===== src/rtl/key_conditioner_pkg.sv =====
// Shared encodings and default timing constants for the key conditioner
// and the stopwatch time-base logic.
package key_conditioner_pkg;

    typedef enum logic [1:0] {
        KC_IDLE  = 2'd0,
        KC_ARMED = 2'd1,
        KC_HELD  = 2'd2
    } kcState_t;

    localparam int CLK_HZ  = 50_000_000;
    localparam int DB_MS   = 10;
    localparam int HOLD_MS = 1000;

    function automatic int msToCycles(input int ms);
        return (CLK_HZ / 1000) * ms;
    endfunction

endpackage


===== src/rtl/key_debounce.sv =====
// Two-flop synchronizer plus stability-counter debounce for one raw key.
// Strobes fire on the same edge the debounced level changes.
module key_debounce #(
    parameter int   DB_CYCLES = 500_000,
    parameter logic RST_VAL   = 1'b0
) (
    input  logic clk,
    input  logic rst,
    input  logic pin,
    output logic level,
    output logic riseStb,
    output logic fallStb
);
    localparam int CW = $clog2(DB_CYCLES + 1);

    logic          sync1;
    logic          sync2;
    logic          dbLevel;
    logic [CW-1:0] dbCnt;
    logic          differ;
    logic          accept;

    assign differ = (sync2 != dbLevel);
    assign accept = differ && (dbCnt == CW'(DB_CYCLES - 1));

    always_ff @(posedge clk or posedge rst) begin
        if (rst) begin
            sync1   <= RST_VAL;
            sync2   <= RST_VAL;
            dbLevel <= RST_VAL;
            dbCnt   <= '0;
        end else begin
            sync1 <= pin;
            sync2 <= sync1;
            // any return to the accepted level restarts the stability window
            if (!differ) begin
                dbCnt <= '0;
            end else if (accept) begin
                dbLevel <= sync2;
                dbCnt   <= '0;
            end else if (dbCnt != '1) begin
                dbCnt <= dbCnt + 1'b1;
            end
        end
    end

    assign level   = dbLevel;
    assign riseStb = accept &&  sync2;
    assign fallStb = accept && !sync2;

endmodule


===== src/rtl/key_conditioner.sv =====
// Input front end for the stopwatch core: debounced StartStop short/long
// press events and debounced ModeSel level with change pulse.
//
// state    | meaning
// KC_IDLE  | button released, waiting for a debounced press
// KC_ARMED | pressed, timing the hold; release gives start_stop_pulse
// KC_HELD  | long press already reported, waiting for release
module key_conditioner
    import key_conditioner_pkg::*;
#(
    parameter int DB_CYCLES   = msToCycles(DB_MS),
    parameter int HOLD_CYCLES = msToCycles(HOLD_MS)
) (
    input  logic CLK_50MHz,
    input  logic rst,
    input  logic StartStop,
    input  logic ModeSel,
    output logic start_stop_pulse,
    output logic clear_pulse,
    output logic mode_level,
    output logic mode_change_pulse
);
    localparam int HW = $clog2(HOLD_CYCLES + 1);

    kcState_t      state;
    kcState_t      stateNxt;
    logic [HW-1:0] holdCnt;
    logic [HW-1:0] holdCntNxt;
    logic          ssLevel;
    logic          ssRise;
    logic          ssFall;
    logic          modeDb;
    logic          modeRise;
    logic          modeFall;
    logic          pressStb;
    logic          releaseStb;
    logic          pressed;
    logic          holdDone;
    logic          ssPulseNxt;
    logic          clrPulseNxt;

    key_debounce #(
        .DB_CYCLES (DB_CYCLES),
        .RST_VAL   (1'b1)
    ) uStart (
        .clk     (CLK_50MHz),
        .rst     (rst),
        .pin     (StartStop),
        .level   (ssLevel),
        .riseStb (ssRise),
        .fallStb (ssFall)
    );

    key_debounce #(
        .DB_CYCLES (DB_CYCLES),
        .RST_VAL   (1'b0)
    ) uMode (
        .clk     (CLK_50MHz),
        .rst     (rst),
        .pin     (ModeSel),
        .level   (modeDb),
        .riseStb (modeRise),
        .fallStb (modeFall)
    );

    // StartStop is active-low: a debounced fall is a press
    assign pressStb   = ssFall;
    assign releaseStb = ssRise;
    assign pressed    = ~ssLevel;
    assign holdDone   = (holdCnt == HW'(HOLD_CYCLES - 1));

    always_ff @(posedge CLK_50MHz or posedge rst) begin
        if (rst) begin
            state            <= KC_IDLE;
            holdCnt          <= '0;
            start_stop_pulse <= 1'b0;
            clear_pulse      <= 1'b0;
        end else begin
            state            <= stateNxt;
            holdCnt          <= holdCntNxt;
            start_stop_pulse <= ssPulseNxt;
            clear_pulse      <= clrPulseNxt;
        end
    end

    always_comb begin
        stateNxt = state;
        case (state)
            KC_IDLE:  if (pressStb) stateNxt = KC_ARMED;
            KC_ARMED: begin
                if (releaseStb)    stateNxt = KC_IDLE;
                else if (holdDone) stateNxt = KC_HELD;
            end
            KC_HELD:  if (releaseStb) stateNxt = KC_IDLE;
            default:  stateNxt = KC_IDLE;
        endcase
    end

    // release and hold threshold on the same edge: release wins
    always_comb begin
        ssPulseNxt  = 1'b0;
        clrPulseNxt = 1'b0;
        holdCntNxt  = holdCnt;
        case (state)
            KC_IDLE: begin
                if (pressStb) holdCntNxt = '0;
            end
            KC_ARMED: begin
                ssPulseNxt  = releaseStb;
                clrPulseNxt = holdDone && !releaseStb;
                if (pressed && (holdCnt != '1)) holdCntNxt = holdCnt + 1'b1;
            end
            default: ;
        endcase
    end

    always_ff @(posedge CLK_50MHz or posedge rst) begin
        if (rst) begin
            mode_level        <= 1'b0;
            mode_change_pulse <= 1'b0;
        end else begin
            mode_level        <= (modeDb | modeRise) & ~modeFall;
            mode_change_pulse <= modeRise | modeFall;
        end
    end

endmodule

===== config.mk =====
export PLATFORM = ihp-sg13g2
export DESIGN_NAME = key_conditioner
export DESIGN_NICKNAME = d
export VERILOG_FILES = /design/src/rtl/key_conditioner_pkg.sv /design/src/rtl/key_debounce.sv /design/src/rtl/key_conditioner.sv
export SDC_FILE = /design/constraint.sdc
export NUM_CORES = 1
export LEC_CHECK = 0
export ABC_CLOCK_PERIOD_IN_PS = 2320
export BUFFER_PORTS_ARGS = -buffer_cell sg13g2_buf_4
export CORE_ASPECT_RATIO = 1.75
export CORE_MARGIN = 17
export CORE_UTILIZATION = 55
export DETAILED_ROUTE_END_ITERATION = 7
export HOLD_SLACK_MARGIN = 0.1
export PLACE_DENSITY = 0.74
export SLEW_MARGIN = 15
export SYNTH_ARGS = -nofsm -noshare
export SYNTH_HDL_FRONTEND = slang
export SYNTH_SLANG_ARGS = --single-unit

===== constraint.sdc =====
create_clock -name CLK_50MHz -period 2.32 [get_ports CLK_50MHz]
set_input_delay 0.232 -clock CLK_50MHz [delete_from_list [all_inputs] [get_ports CLK_50MHz]]
set_output_delay 0.232 -clock CLK_50MHz [all_outputs]
set_load 0.1 [all_outputs]

# Word level (Yosys, flattened, before mapping)
# Index checks and enable logic that the tools add are counted.
# W data, S select, Z words.
[totals] register_bits=76 inputBits=4 output_inout_bits=4 word_cells=71
[op_classes] add_sub_neg=3 eq_ne=16 n_mux=16 bitwise_logic=5 reduce_logical=17
[ops] cell="$mux W19" count=6
[ops] cell="$mux W26" count=2
[ops] cell="$pmux W26 S2" count=1
[ops] cell="$add A19 B1 Y19 const B" count=2
[ops] cell="$eq A19 B19 Y1 const B" count=2
[ops] cell="$ne A19 B19 Y1 const B" count=2
[ops] cell="$add A26 B1 Y26 const B" count=1
[ops] cell="$eq A26 B26 Y1 const B" count=1
[ops] cell="$ne A26 B26 Y1 const B" count=1
[ops] cell="$ne A3 B3 Y1 const B" count=3
[ops] cell="$logic_and A1 B1 Y1" count=8
[ops] cell="$mux W2" count=4
[ops] cell="$ne A2 B2 Y1 const B" count=3
[ops] cell="$pmux W2 S3" count=1
[ops] cell="$reduce_and A3 Y1" count=2
[ops] cell="$reduce_and A2 Y1" count=2
[ops] cell="$logic_not A1 Y1" count=3
[ops] cell="$eq A2 B1 Y1 const B" count=1
[ops] cell="$eq A2 B2 Y1 const B" count=1
[ops] cell="$logic_not A2 Y1" count=1
[ops] cell="$mux W1" count=2
[ops] cell="$ne A1 B1 Y1" count=2
[ops] cell="$not A1 Y1" count=2
[ops] cell="$or A1 B1 Y1" count=2
[ops] cell="2 further kinds" count=2

# Longest topological paths before layout
# Gate-level depths: netlist of the first run.
[depth] word_depth=6 mapped_depth=9

# Cells and area by module
# From an unflattened synthesis of the first run, not the netlist that was laid out.
[unflattened] hier_cells=491 area_unflattened_um2=7863.2
[by_module_without_submodules] mod="key_conditioner" n_inst=1 cells_each=243 area_per_inst_um2=3530.4
[by_module_without_submodules] mod="key_debounce (uStart)" n_inst=1 cells_each=133 area_per_inst_um2=2278.9
[by_module_without_submodules] mod="key_debounce (uMode)" n_inst=1 cells_each=115 area_per_inst_um2=2053.9

# Worst setup path before layout of the first run
# OpenSTA, ideal clock, no wires.
[synth_timing] path_type="register to register" start="register holdCnt[14]" end="register holdCnt[22]" setup_ns=0.128 t_arrival_ns=1.114 path_slack_ns=1.077 stages_incl_launch_ff=9 path_buffers=3 period_less_slack_ns=1.243 cell_sequence="dfrbpq_1 buf_8 nand4_1 nor4_2 a21o_1 buf_8 nand2_2 buf_8 a22oi_1"
[synth_via] elab_chain_len=4
[synth_rtl] item="start, declared" line_no="key_conditioner.sv:27" source="logic [HW-1:0] holdCnt;"
[synth_rtl] item="start signal, assigned" line_no="key_conditioner.sv:80" source="holdCnt <= holdCntNxt;"
[synth_rtl] item="parallel branches: the longest is 4 deep, another holds $add A26 B1 Y26"
# Several ways; the timed one is not identified. The select of a mux whose other input is x is not followed.
# A chain may end at the register's enable or synchronous reset.

# Final worst setup path of the first run
[layout_timing] start="register holdCnt[0]" end="register holdCnt[10]"
# The elaborated chain is that of the path after synthesis.

==> run summary, run 1 <==
FLOORPLAN
------------------------------------------------------------------------------
Die boundary height .............................................       190 µm
Number of well-tap cells placed .................................            0
Placeable core region ...........................................   0.0134 mm²
Die width .......................................................       123 µm
Initial standard-cell utilization of the core ...................        0.569
Cell row count ..................................................           40
Count of boundary I/O pins ......................................            8
Die Footprint ...................................................   0.0234 mm²

WORST HOLD PATH
------------------------------------------------------------------------------
Cell count of the worst hold path ...............................            0
Startpoint of the most critical hold path ....................... uStart.sync1$_DFF_PP1_
Class of the tightest hold or removal check ..................... flop to flop

CTS
------------------------------------------------------------------------------
Resized Gates After CTS .........................................            0
Clock root buffer ...............................................        buf_8
Clk sink count ..................................................           76
H-tree depth ....................................................            4
CTS tree ........................................................        built
TritonCTS Buffers ...............................................           17
CTS clk-pin slew, worst paths ...................................        30 ps
Post-CTS setup buffer count .....................................            0
Clock Path Buffers ..............................................            2
Clock latency on the worst-skew pair ............................       290 ps

SYNTHESIS
------------------------------------------------------------------------------
Synth cell types ................................................           34
Cell type contributing the most total cell area after synthesis .     dfrbpq_1
Top cells by area in the synthesized netlist .................... dfrbpq_1, o21ai_1, nand4_1, nand3_1, a21oi_1
Netlist area before placement ...................................  0.00764 mm²
Synthesis-stage register bit count ..............................           76
Leading cell type by number of instances after synthesis ........     dfrbpq_1
Number of warnings reported in the yosys synthesis log ..........            1
Gate count of the mapped netlist ................................          466
Post-synthesis area per instance ................................     16.4 µm²
Synth top area share ............................................        0.487
Most frequent cells after synthesis ............................. dfrbpq_1, o21ai_1, nand4_1
Main flop type after synthesis ..................................     dfrbpq_1
Sequential share of the synthesized area ........................        0.487
Post-synth net total ............................................          470

LAYOUT
------------------------------------------------------------------------------
Post-Route Utilization ..........................................        0.624
Fraction of layout instances using a drive strength above 1 .....       0.0796
Number of filler instances in the final layout ..................          670
Net count of the finished layout ................................          492
Area Overhead vs Synth ..........................................        9.54%
Antenna cell count ..............................................            0
Final instance count without filler cells .......................          490

PLACE
------------------------------------------------------------------------------
Quantity of I/O buffers inserted on ports .......................            7
Post-detailed-placement half-perimeter wirelength ...............      9160 µm
Gp weighted congestion ..........................................        0.450
Cells after DPL .................................................          467

GLOBAL ROUTE
------------------------------------------------------------------------------
Global-route wire length before repair ..........................    20,700 µm
Total congestion overflow after global routing ..................            0
Via count of the first global-routing pass ......................        3,341
Maximum number of pins on one net before global-route repair ....           17
Total routing resource utilization after global routing .........       0.0768
Initial antenna violation count .................................            0

POWER
------------------------------------------------------------------------------
Pwr Density .....................................................   394 mW/mm²
Leakage power ...................................................       365 nW
Peak supply drop ................................................      4.56 mV

WORST SETUP PATH
------------------------------------------------------------------------------
Worst setup path category ....................................... flop to flop
Depth of the most critical reg-to-reg path ......................            7
Worst setup SP type .............................................         flop
Highest fanout seen on the critical path ........................            8
Startpoint of the worst setup timing path ....................... holdCnt[0]$_DFFE_PP0P_
Start of the worst register-to-register path .................... holdCnt[0]$_DFFE_PP0P_
CP Capture Type .................................................         flop
CP Data Required Time ...........................................      2480 ps
Critical path data arrival time .................................      1800 ps

TIMING
------------------------------------------------------------------------------
Final-report setup violation count ..............................            0
Final critical-path share of the clock period ...................        0.708
Max Clk Rate ....................................................    0.609 GHz
Number of max-fanout violations in the final report .............            1
Final slew viol count ...........................................            0
Rel. slew slack .................................................        0.841
Final TNS setup .................................................         0 ps
Post-layout min period ..........................................      1640 ps
Measured slew at the worst slew-check pin .......................       398 ps
Hold Fails Final Rpt ............................................            0
Setup repair after global routing missed its margin .............        false
Final Skew ......................................................      6.00 ps

FLOW RUN
------------------------------------------------------------------------------
Maximum Capacitance Violations ..................................            0

DRT
------------------------------------------------------------------------------
ANT nets after route ............................................            0
Final routed wirelength across all metal layers .................    12,300 µm
Vias per cell ...................................................         7.14
Total via count in the routed design ............................        3,498
DRT Metal2 WL ...................................................      7170 µm
Routed length on Metal3 .........................................      4260 µm
First drt pass iteration count ..................................            4
Metal4 wire length ..............................................       866 µm
DRC violation total after the first TritonRoute iteration .......          278
Avg WL per Cell .................................................      25.1 µm
Final routed DRC violation total ................................            0

OUTCOME
------------------------------------------------------------------------------
Violated checks ................................................. fanout limit
Result of the run ............................................... finished with violations

## cell type report
cell class / instances / area [µm²] / area share
clock buffers: 17 / 749 / 0.0895
inverters: 30 / 163 / 0.0195
multi-input cells: 326 / 3370 / 0.403
clock inverters: 4 / 21.8 / 0.00260
flip-flops and latches: 76 / 3720 / 0.445
repair buffers: 37 / 341 / 0.0407
## worst max-delay path: stages, from the launching register on
cell and delay (ps):
dfrbpq_1 260, nand4_1 310, nor4_2 230, a21o_1 170, buf_1 160, buf_1 190, a22oi_1 100, o21ai_1 100
## logic make-up (layout without fill, tap and decap cells)
group                  count (synthesis)  count (layout)  share of synthesized area
AO/OA/AOI/OAI                         94              94                      0.120
flip-flops                            76              76                      0.487
multiplexers                           5               5                     0.0119
buffers and inverters                 64              88                     0.0715
AND/OR/NAND/NOR                      202             202                      0.263
XOR/XNOR                              25              25                     0.0475
## routing by layer
metal | share of wire | track usage | vias to the layer above
Metal5 | 0.00081 | 0 | -
Metal4 | 0.070 | 0.00402 | 2
Metal3 | 0.35 | 0.0905 | 129
Metal2 | 0.58 | 0.233 | 1609
Metal1 | - | - | 1758
## final timing paths
check / endpoint / slack, ps
setup / recovery: holdCnt[10]$_DFFE_PP0P_ / 680
hold / removal: uStart.sync2$_DFF_PP1_ / 200
setup reg to reg: holdCnt[10]$_DFFE_PP0P_ / 680
hold reg to reg: uStart.sync2$_DFF_PP1_ / 200
max in group asynchronous: holdCnt[9]$_DFFE_PP0P_ / 1460
min in group asynchronous: uMode.level$_DFFE_PP0P_ / 220
## stage by stage
step                instance area [µm²]  power, mW  hold slack (ps)  setup slack [ps]
floorplan                          7640       1.84              184               559
global placement                   7570       1.85              186               691
detailed placement                 7570       1.85              193               658
CTS                                8370       3.32              199               650
global route                       8370       3.38              208               493
finish                             8370       3.30              197               677
## cell usage in the layout (no fill, tap or decap), drive strengths merged, types with 13 or more instances in the layout
cell type / instances
nand4: 32
a21oi: 30
nand3: 30
xor2: 14
buf: 52
inv: 34
nand2: 24
a22oi: 15
o21ai: 44
nor4: 13
nor2: 30
dfrbpq: 76
## report_power, final
part	internal, mW	switching, mW	total, mW
Sequential	1.78	0.00702	1.79
Combinational	0.0152	0.0306	0.0458
Clock	1.04	0.426	1.46
## repair_timing
action                     in CTS  in global routing
hold endpoints to repair        2                  0
hold buffers                    2                  0
setup endpoints to repair       0                  0
## sequential cells by signal, indices dropped and copies added (netlist names)
signal	flops
holdCnt	26
uMode.dbCnt	19
uStart.dbCnt	19
state	2
clear_pulse	1
mode_change_pulse	1
mode_level	1
start_stop_pulse	1
uMode.level	1
uMode.sync1	1
uMode.sync2	1
uStart.level	1
uStart.sync1	1
uStart.sync2	1
(Power assumes the default switching activity.)
==> run 2, diff against run 1 <==
--- a/config.mk
+++ b/config.mk
@@ -5,7 +5,7 @@
 export SDC_FILE = /design/constraint.sdc
 export NUM_CORES = 1
 export LEC_CHECK = 0
-export ABC_CLOCK_PERIOD_IN_PS = 2320
+export ABC_CLOCK_PERIOD_IN_PS = 1700
 export BUFFER_PORTS_ARGS = -buffer_cell sg13g2_buf_4
 export CORE_ASPECT_RATIO = 1.75
 export CORE_MARGIN = 17
==> constraint.sdc (replaced) <==
create_clock -name CLK_50MHz -period 1.7 [get_ports CLK_50MHz]
set_input_delay 0.17 -clock CLK_50MHz [delete_from_list [all_inputs] [get_ports CLK_50MHz]]
set_output_delay 0.17 -clock CLK_50MHz [all_outputs]
set_load 0.1 [all_outputs]
==> run 2 against run 1 <==
Compared with the run above: the flow still finishes with violations (fanout limit); sequential power grew 36%; non-clock buffer count rose by 11; die area unchanged; clock skew grew 6.9 ps; highest routed layer is now Metal4; global-route usage up 0.052 points; register-to-register slack lost 510 ps.
==> run summary, run 2 (synthesized netlist as in run 1, its figures left out) <==
TIMING
---------------------------------------------------------------------------
Final critical-path share of the clock period ................        0.899   +0.191
Final slew viol count ........................................            0   unchanged
Hold Fails Final Rpt .........................................            0   unchanged
Max Clk Rate .................................................    0.654 GHz   +7.5%
Measured slew at the worst slew-check pin ....................       376 ps   -22.3 ps
Setup repair after global routing missed its margin ..........        false
Post-layout min period .......................................      1530 ps   -115 ps
Worst-case hold slack ........................................       193 ps   -4.75 ps
Final Skew ...................................................      12.9 ps   +6.86 ps
Number of max-fanout violations in the final report ..........            1   unchanged
Final-report setup violation count ...........................            0   unchanged
Rel. slew slack ..............................................        0.850   +0.00890
Final TNS setup ..............................................         0 ps   unchanged

PLACE
---------------------------------------------------------------------------
Cells after DPL ..............................................          478   +2.4%
Post-detailed-placement half-perimeter wirelength ............      9310 µm   +1.7%
Quantity of I/O buffers inserted on ports ....................            7   unchanged
Gp weighted congestion .......................................        0.492   +9.3%

WORST SETUP PATH
---------------------------------------------------------------------------
Critical path data arrival time ..............................      1690 ps   -110 ps
Reg2Reg Setup Slack ..........................................       170 ps   -510 ps
Worst setup path category .................................... flop to flop
CP Data Required Time ........................................      1860 ps   -620 ps
Highest fanout seen on the critical path .....................            8   unchanged
Worst setup SP type ..........................................         flop
CP Capture Type ..............................................         flop

LAYOUT
---------------------------------------------------------------------------
Area Overhead vs Synth .......................................        10.8%
Registers with the most flip-flops ........................... holdCnt x26, uMode.dbCnt x19, uStart.dbCnt x19
Net count of the finished layout .............................          503   +2.2%
Antenna cell count ...........................................            0   unchanged
Register bank with the most flops ............................      holdCnt
Final instance count without filler cells ....................          501   +2.2%
Largest register FFs .........................................           26   unchanged
Most common cell after layout, fill and taps aside ...........     dfrbpq_1
Most frequent cells in the layout ............................ dfrbpq_1, o21ai_1, inv_1, buf_1, nand4_1
Post-Route Utilization .......................................        0.631   +0.00743
Fraction of layout instances using a drive strength above 1 ..       0.0838   +0.00424

FLOW RUN
---------------------------------------------------------------------------
Maximum Capacitance Violations ...............................            0   unchanged

DRT
---------------------------------------------------------------------------
Final routed DRC violation total .............................            0   unchanged
First drt pass iteration count ...............................            4   unchanged
Total via count in the routed design .........................        3,510   +0.34%
Vias per cell ................................................         7.01   -1.9%
Final routed wirelength across all metal layers ..............    12,500 µm   +1.1%
DRC violation total after the first TritonRoute iteration ....          302   +8.6%
Avg WL per Cell ..............................................      24.9 µm   -1.1%
ANT nets after route .........................................            0   unchanged

FLOORPLAN
---------------------------------------------------------------------------
Cell row count ...............................................           40   unchanged
Placeable core region ........................................   0.0134 mm²   unchanged
Die width ....................................................       123 µm   unchanged
Die Footprint ................................................   0.0234 mm²   unchanged
Initial standard-cell utilization of the core ................        0.569   unchanged
Die boundary height ..........................................       190 µm   unchanged
Count of boundary I/O pins ...................................            8   unchanged
Number of well-tap cells placed ..............................            0   unchanged

CTS
---------------------------------------------------------------------------
CTS tree .....................................................        built
CTS clk-pin slew, worst paths ................................        30 ps   about the same
Clk sink count ...............................................           76   unchanged
Clock root buffer ............................................        buf_8
Clock latency on the worst-skew pair .........................       300 ps   about the same
H-tree depth .................................................            4   unchanged
Clock Path Buffers ...........................................            2   unchanged
TritonCTS Buffers ............................................           17   unchanged
Resized Gates After CTS ......................................            0   unchanged

GLOBAL ROUTE
---------------------------------------------------------------------------
Initial antenna violation count ..............................            0   unchanged
Maximum number of pins on one net before global-route repair .           17   unchanged
Total congestion overflow after global routing ...............            0   unchanged
Total routing resource utilization after global routing ......       0.0773   +0.000517
Global-route wire length before repair .......................    20,500 µm   -0.90%
Via count of the first global-routing pass ...................        3,355   +0.42%

POWER
---------------------------------------------------------------------------
Leakage power ................................................       366 nW   +0.23%
Pwr Density ..................................................   531 mW/mm²   +35%
Peak supply drop .............................................      3.99 mV   -12%

OUTCOME
---------------------------------------------------------------------------
Result of the run ............................................ finished with violations
Violated checks .............................................. fanout limit

WORST HOLD PATH
---------------------------------------------------------------------------
Class of the tightest hold or removal check .................. flop to flop

## run 2: cell types whose count changed in the layout (fill, tap and decap cells not counted), sizes merged
cell and change:
buf +11
## run 2: worst max-delay path, stage by stage, from the launching register on
cell and delay, ps:
dfrbpq_1 240, nand4_1 310, nor4_2 230, a21o_1 190
nand2_2 180, buf_8 140, o21ai_1 90
## run 2: what timing repair did
item / CTS / global route
hold endpoints to repair: 2 / 0
hold buffers: 2 / 0
setup buffers: 0 / 0
## run 2: path summary, 6_finish.rpt
| path | start | endpoint | cells after the start |
|---|---|---|---|
| worst min register to register | uStart.sync1$_DFF_PP1_ | uStart.sync2$_DFF_PP1_ | 0 |
| worst max-delay path | holdCnt[0]$_DFFE_PP0P_ | holdCnt[1]$_DFFE_PP0P_ | 6 |
| worst max register to register | holdCnt[0]$_DFFE_PP0P_ | holdCnt[1]$_DFFE_PP0P_ | 6 |
| max in group asynchronous | rst | uStart.dbCnt[0]$_DFFE_PP0P_ | 4 |
| min in group asynchronous | rst | uMode.sync2$_DFF_PP0_ | 2 |
| worst min-delay path | uStart.sync1$_DFF_PP1_ | uStart.sync2$_DFF_PP1_ | 0 |
## run 2: metrics by stage
stage          instance area, µm²  power [mW]  setup slack [ps]
2_1_floorplan                7640        2.51             0.961
3_3_place_gp                 7670        2.52               228
3_5_place_dp                 7670        2.53               193
4_1_cts                      8470        4.54               176
5_1_grt                      8470        4.60              88.7
6_report                     8470        4.50               172
## run 2: power breakdown
group / switching [mW] / internal (mW) / total [mW]
registers: 0.00913 / 2.43 / 2.44
logic: 0.0429 / 0.0219 / 0.0649
clock network: 0.580 / 1.41 / 1.99
total: 0.632 / 3.87 / 4.50
## run 2: layer usage
metal	vias up	wire length (µm)	track usage
Metal5	-	0	0
Metal4	0	896	0.00704
Metal3	137	4260	0.0917
Metal2	1595	7300	0.231
Metal1	1778	-	-
## run 2: final cells by class
cell class	instances	area [µm²]
inverter	30	163
clock buffer	17	749
timing repair buffer	48	441
sequential	76	3720
multi-input combinational	326	3370
fill	639	4950
clock inverter	4	21.8
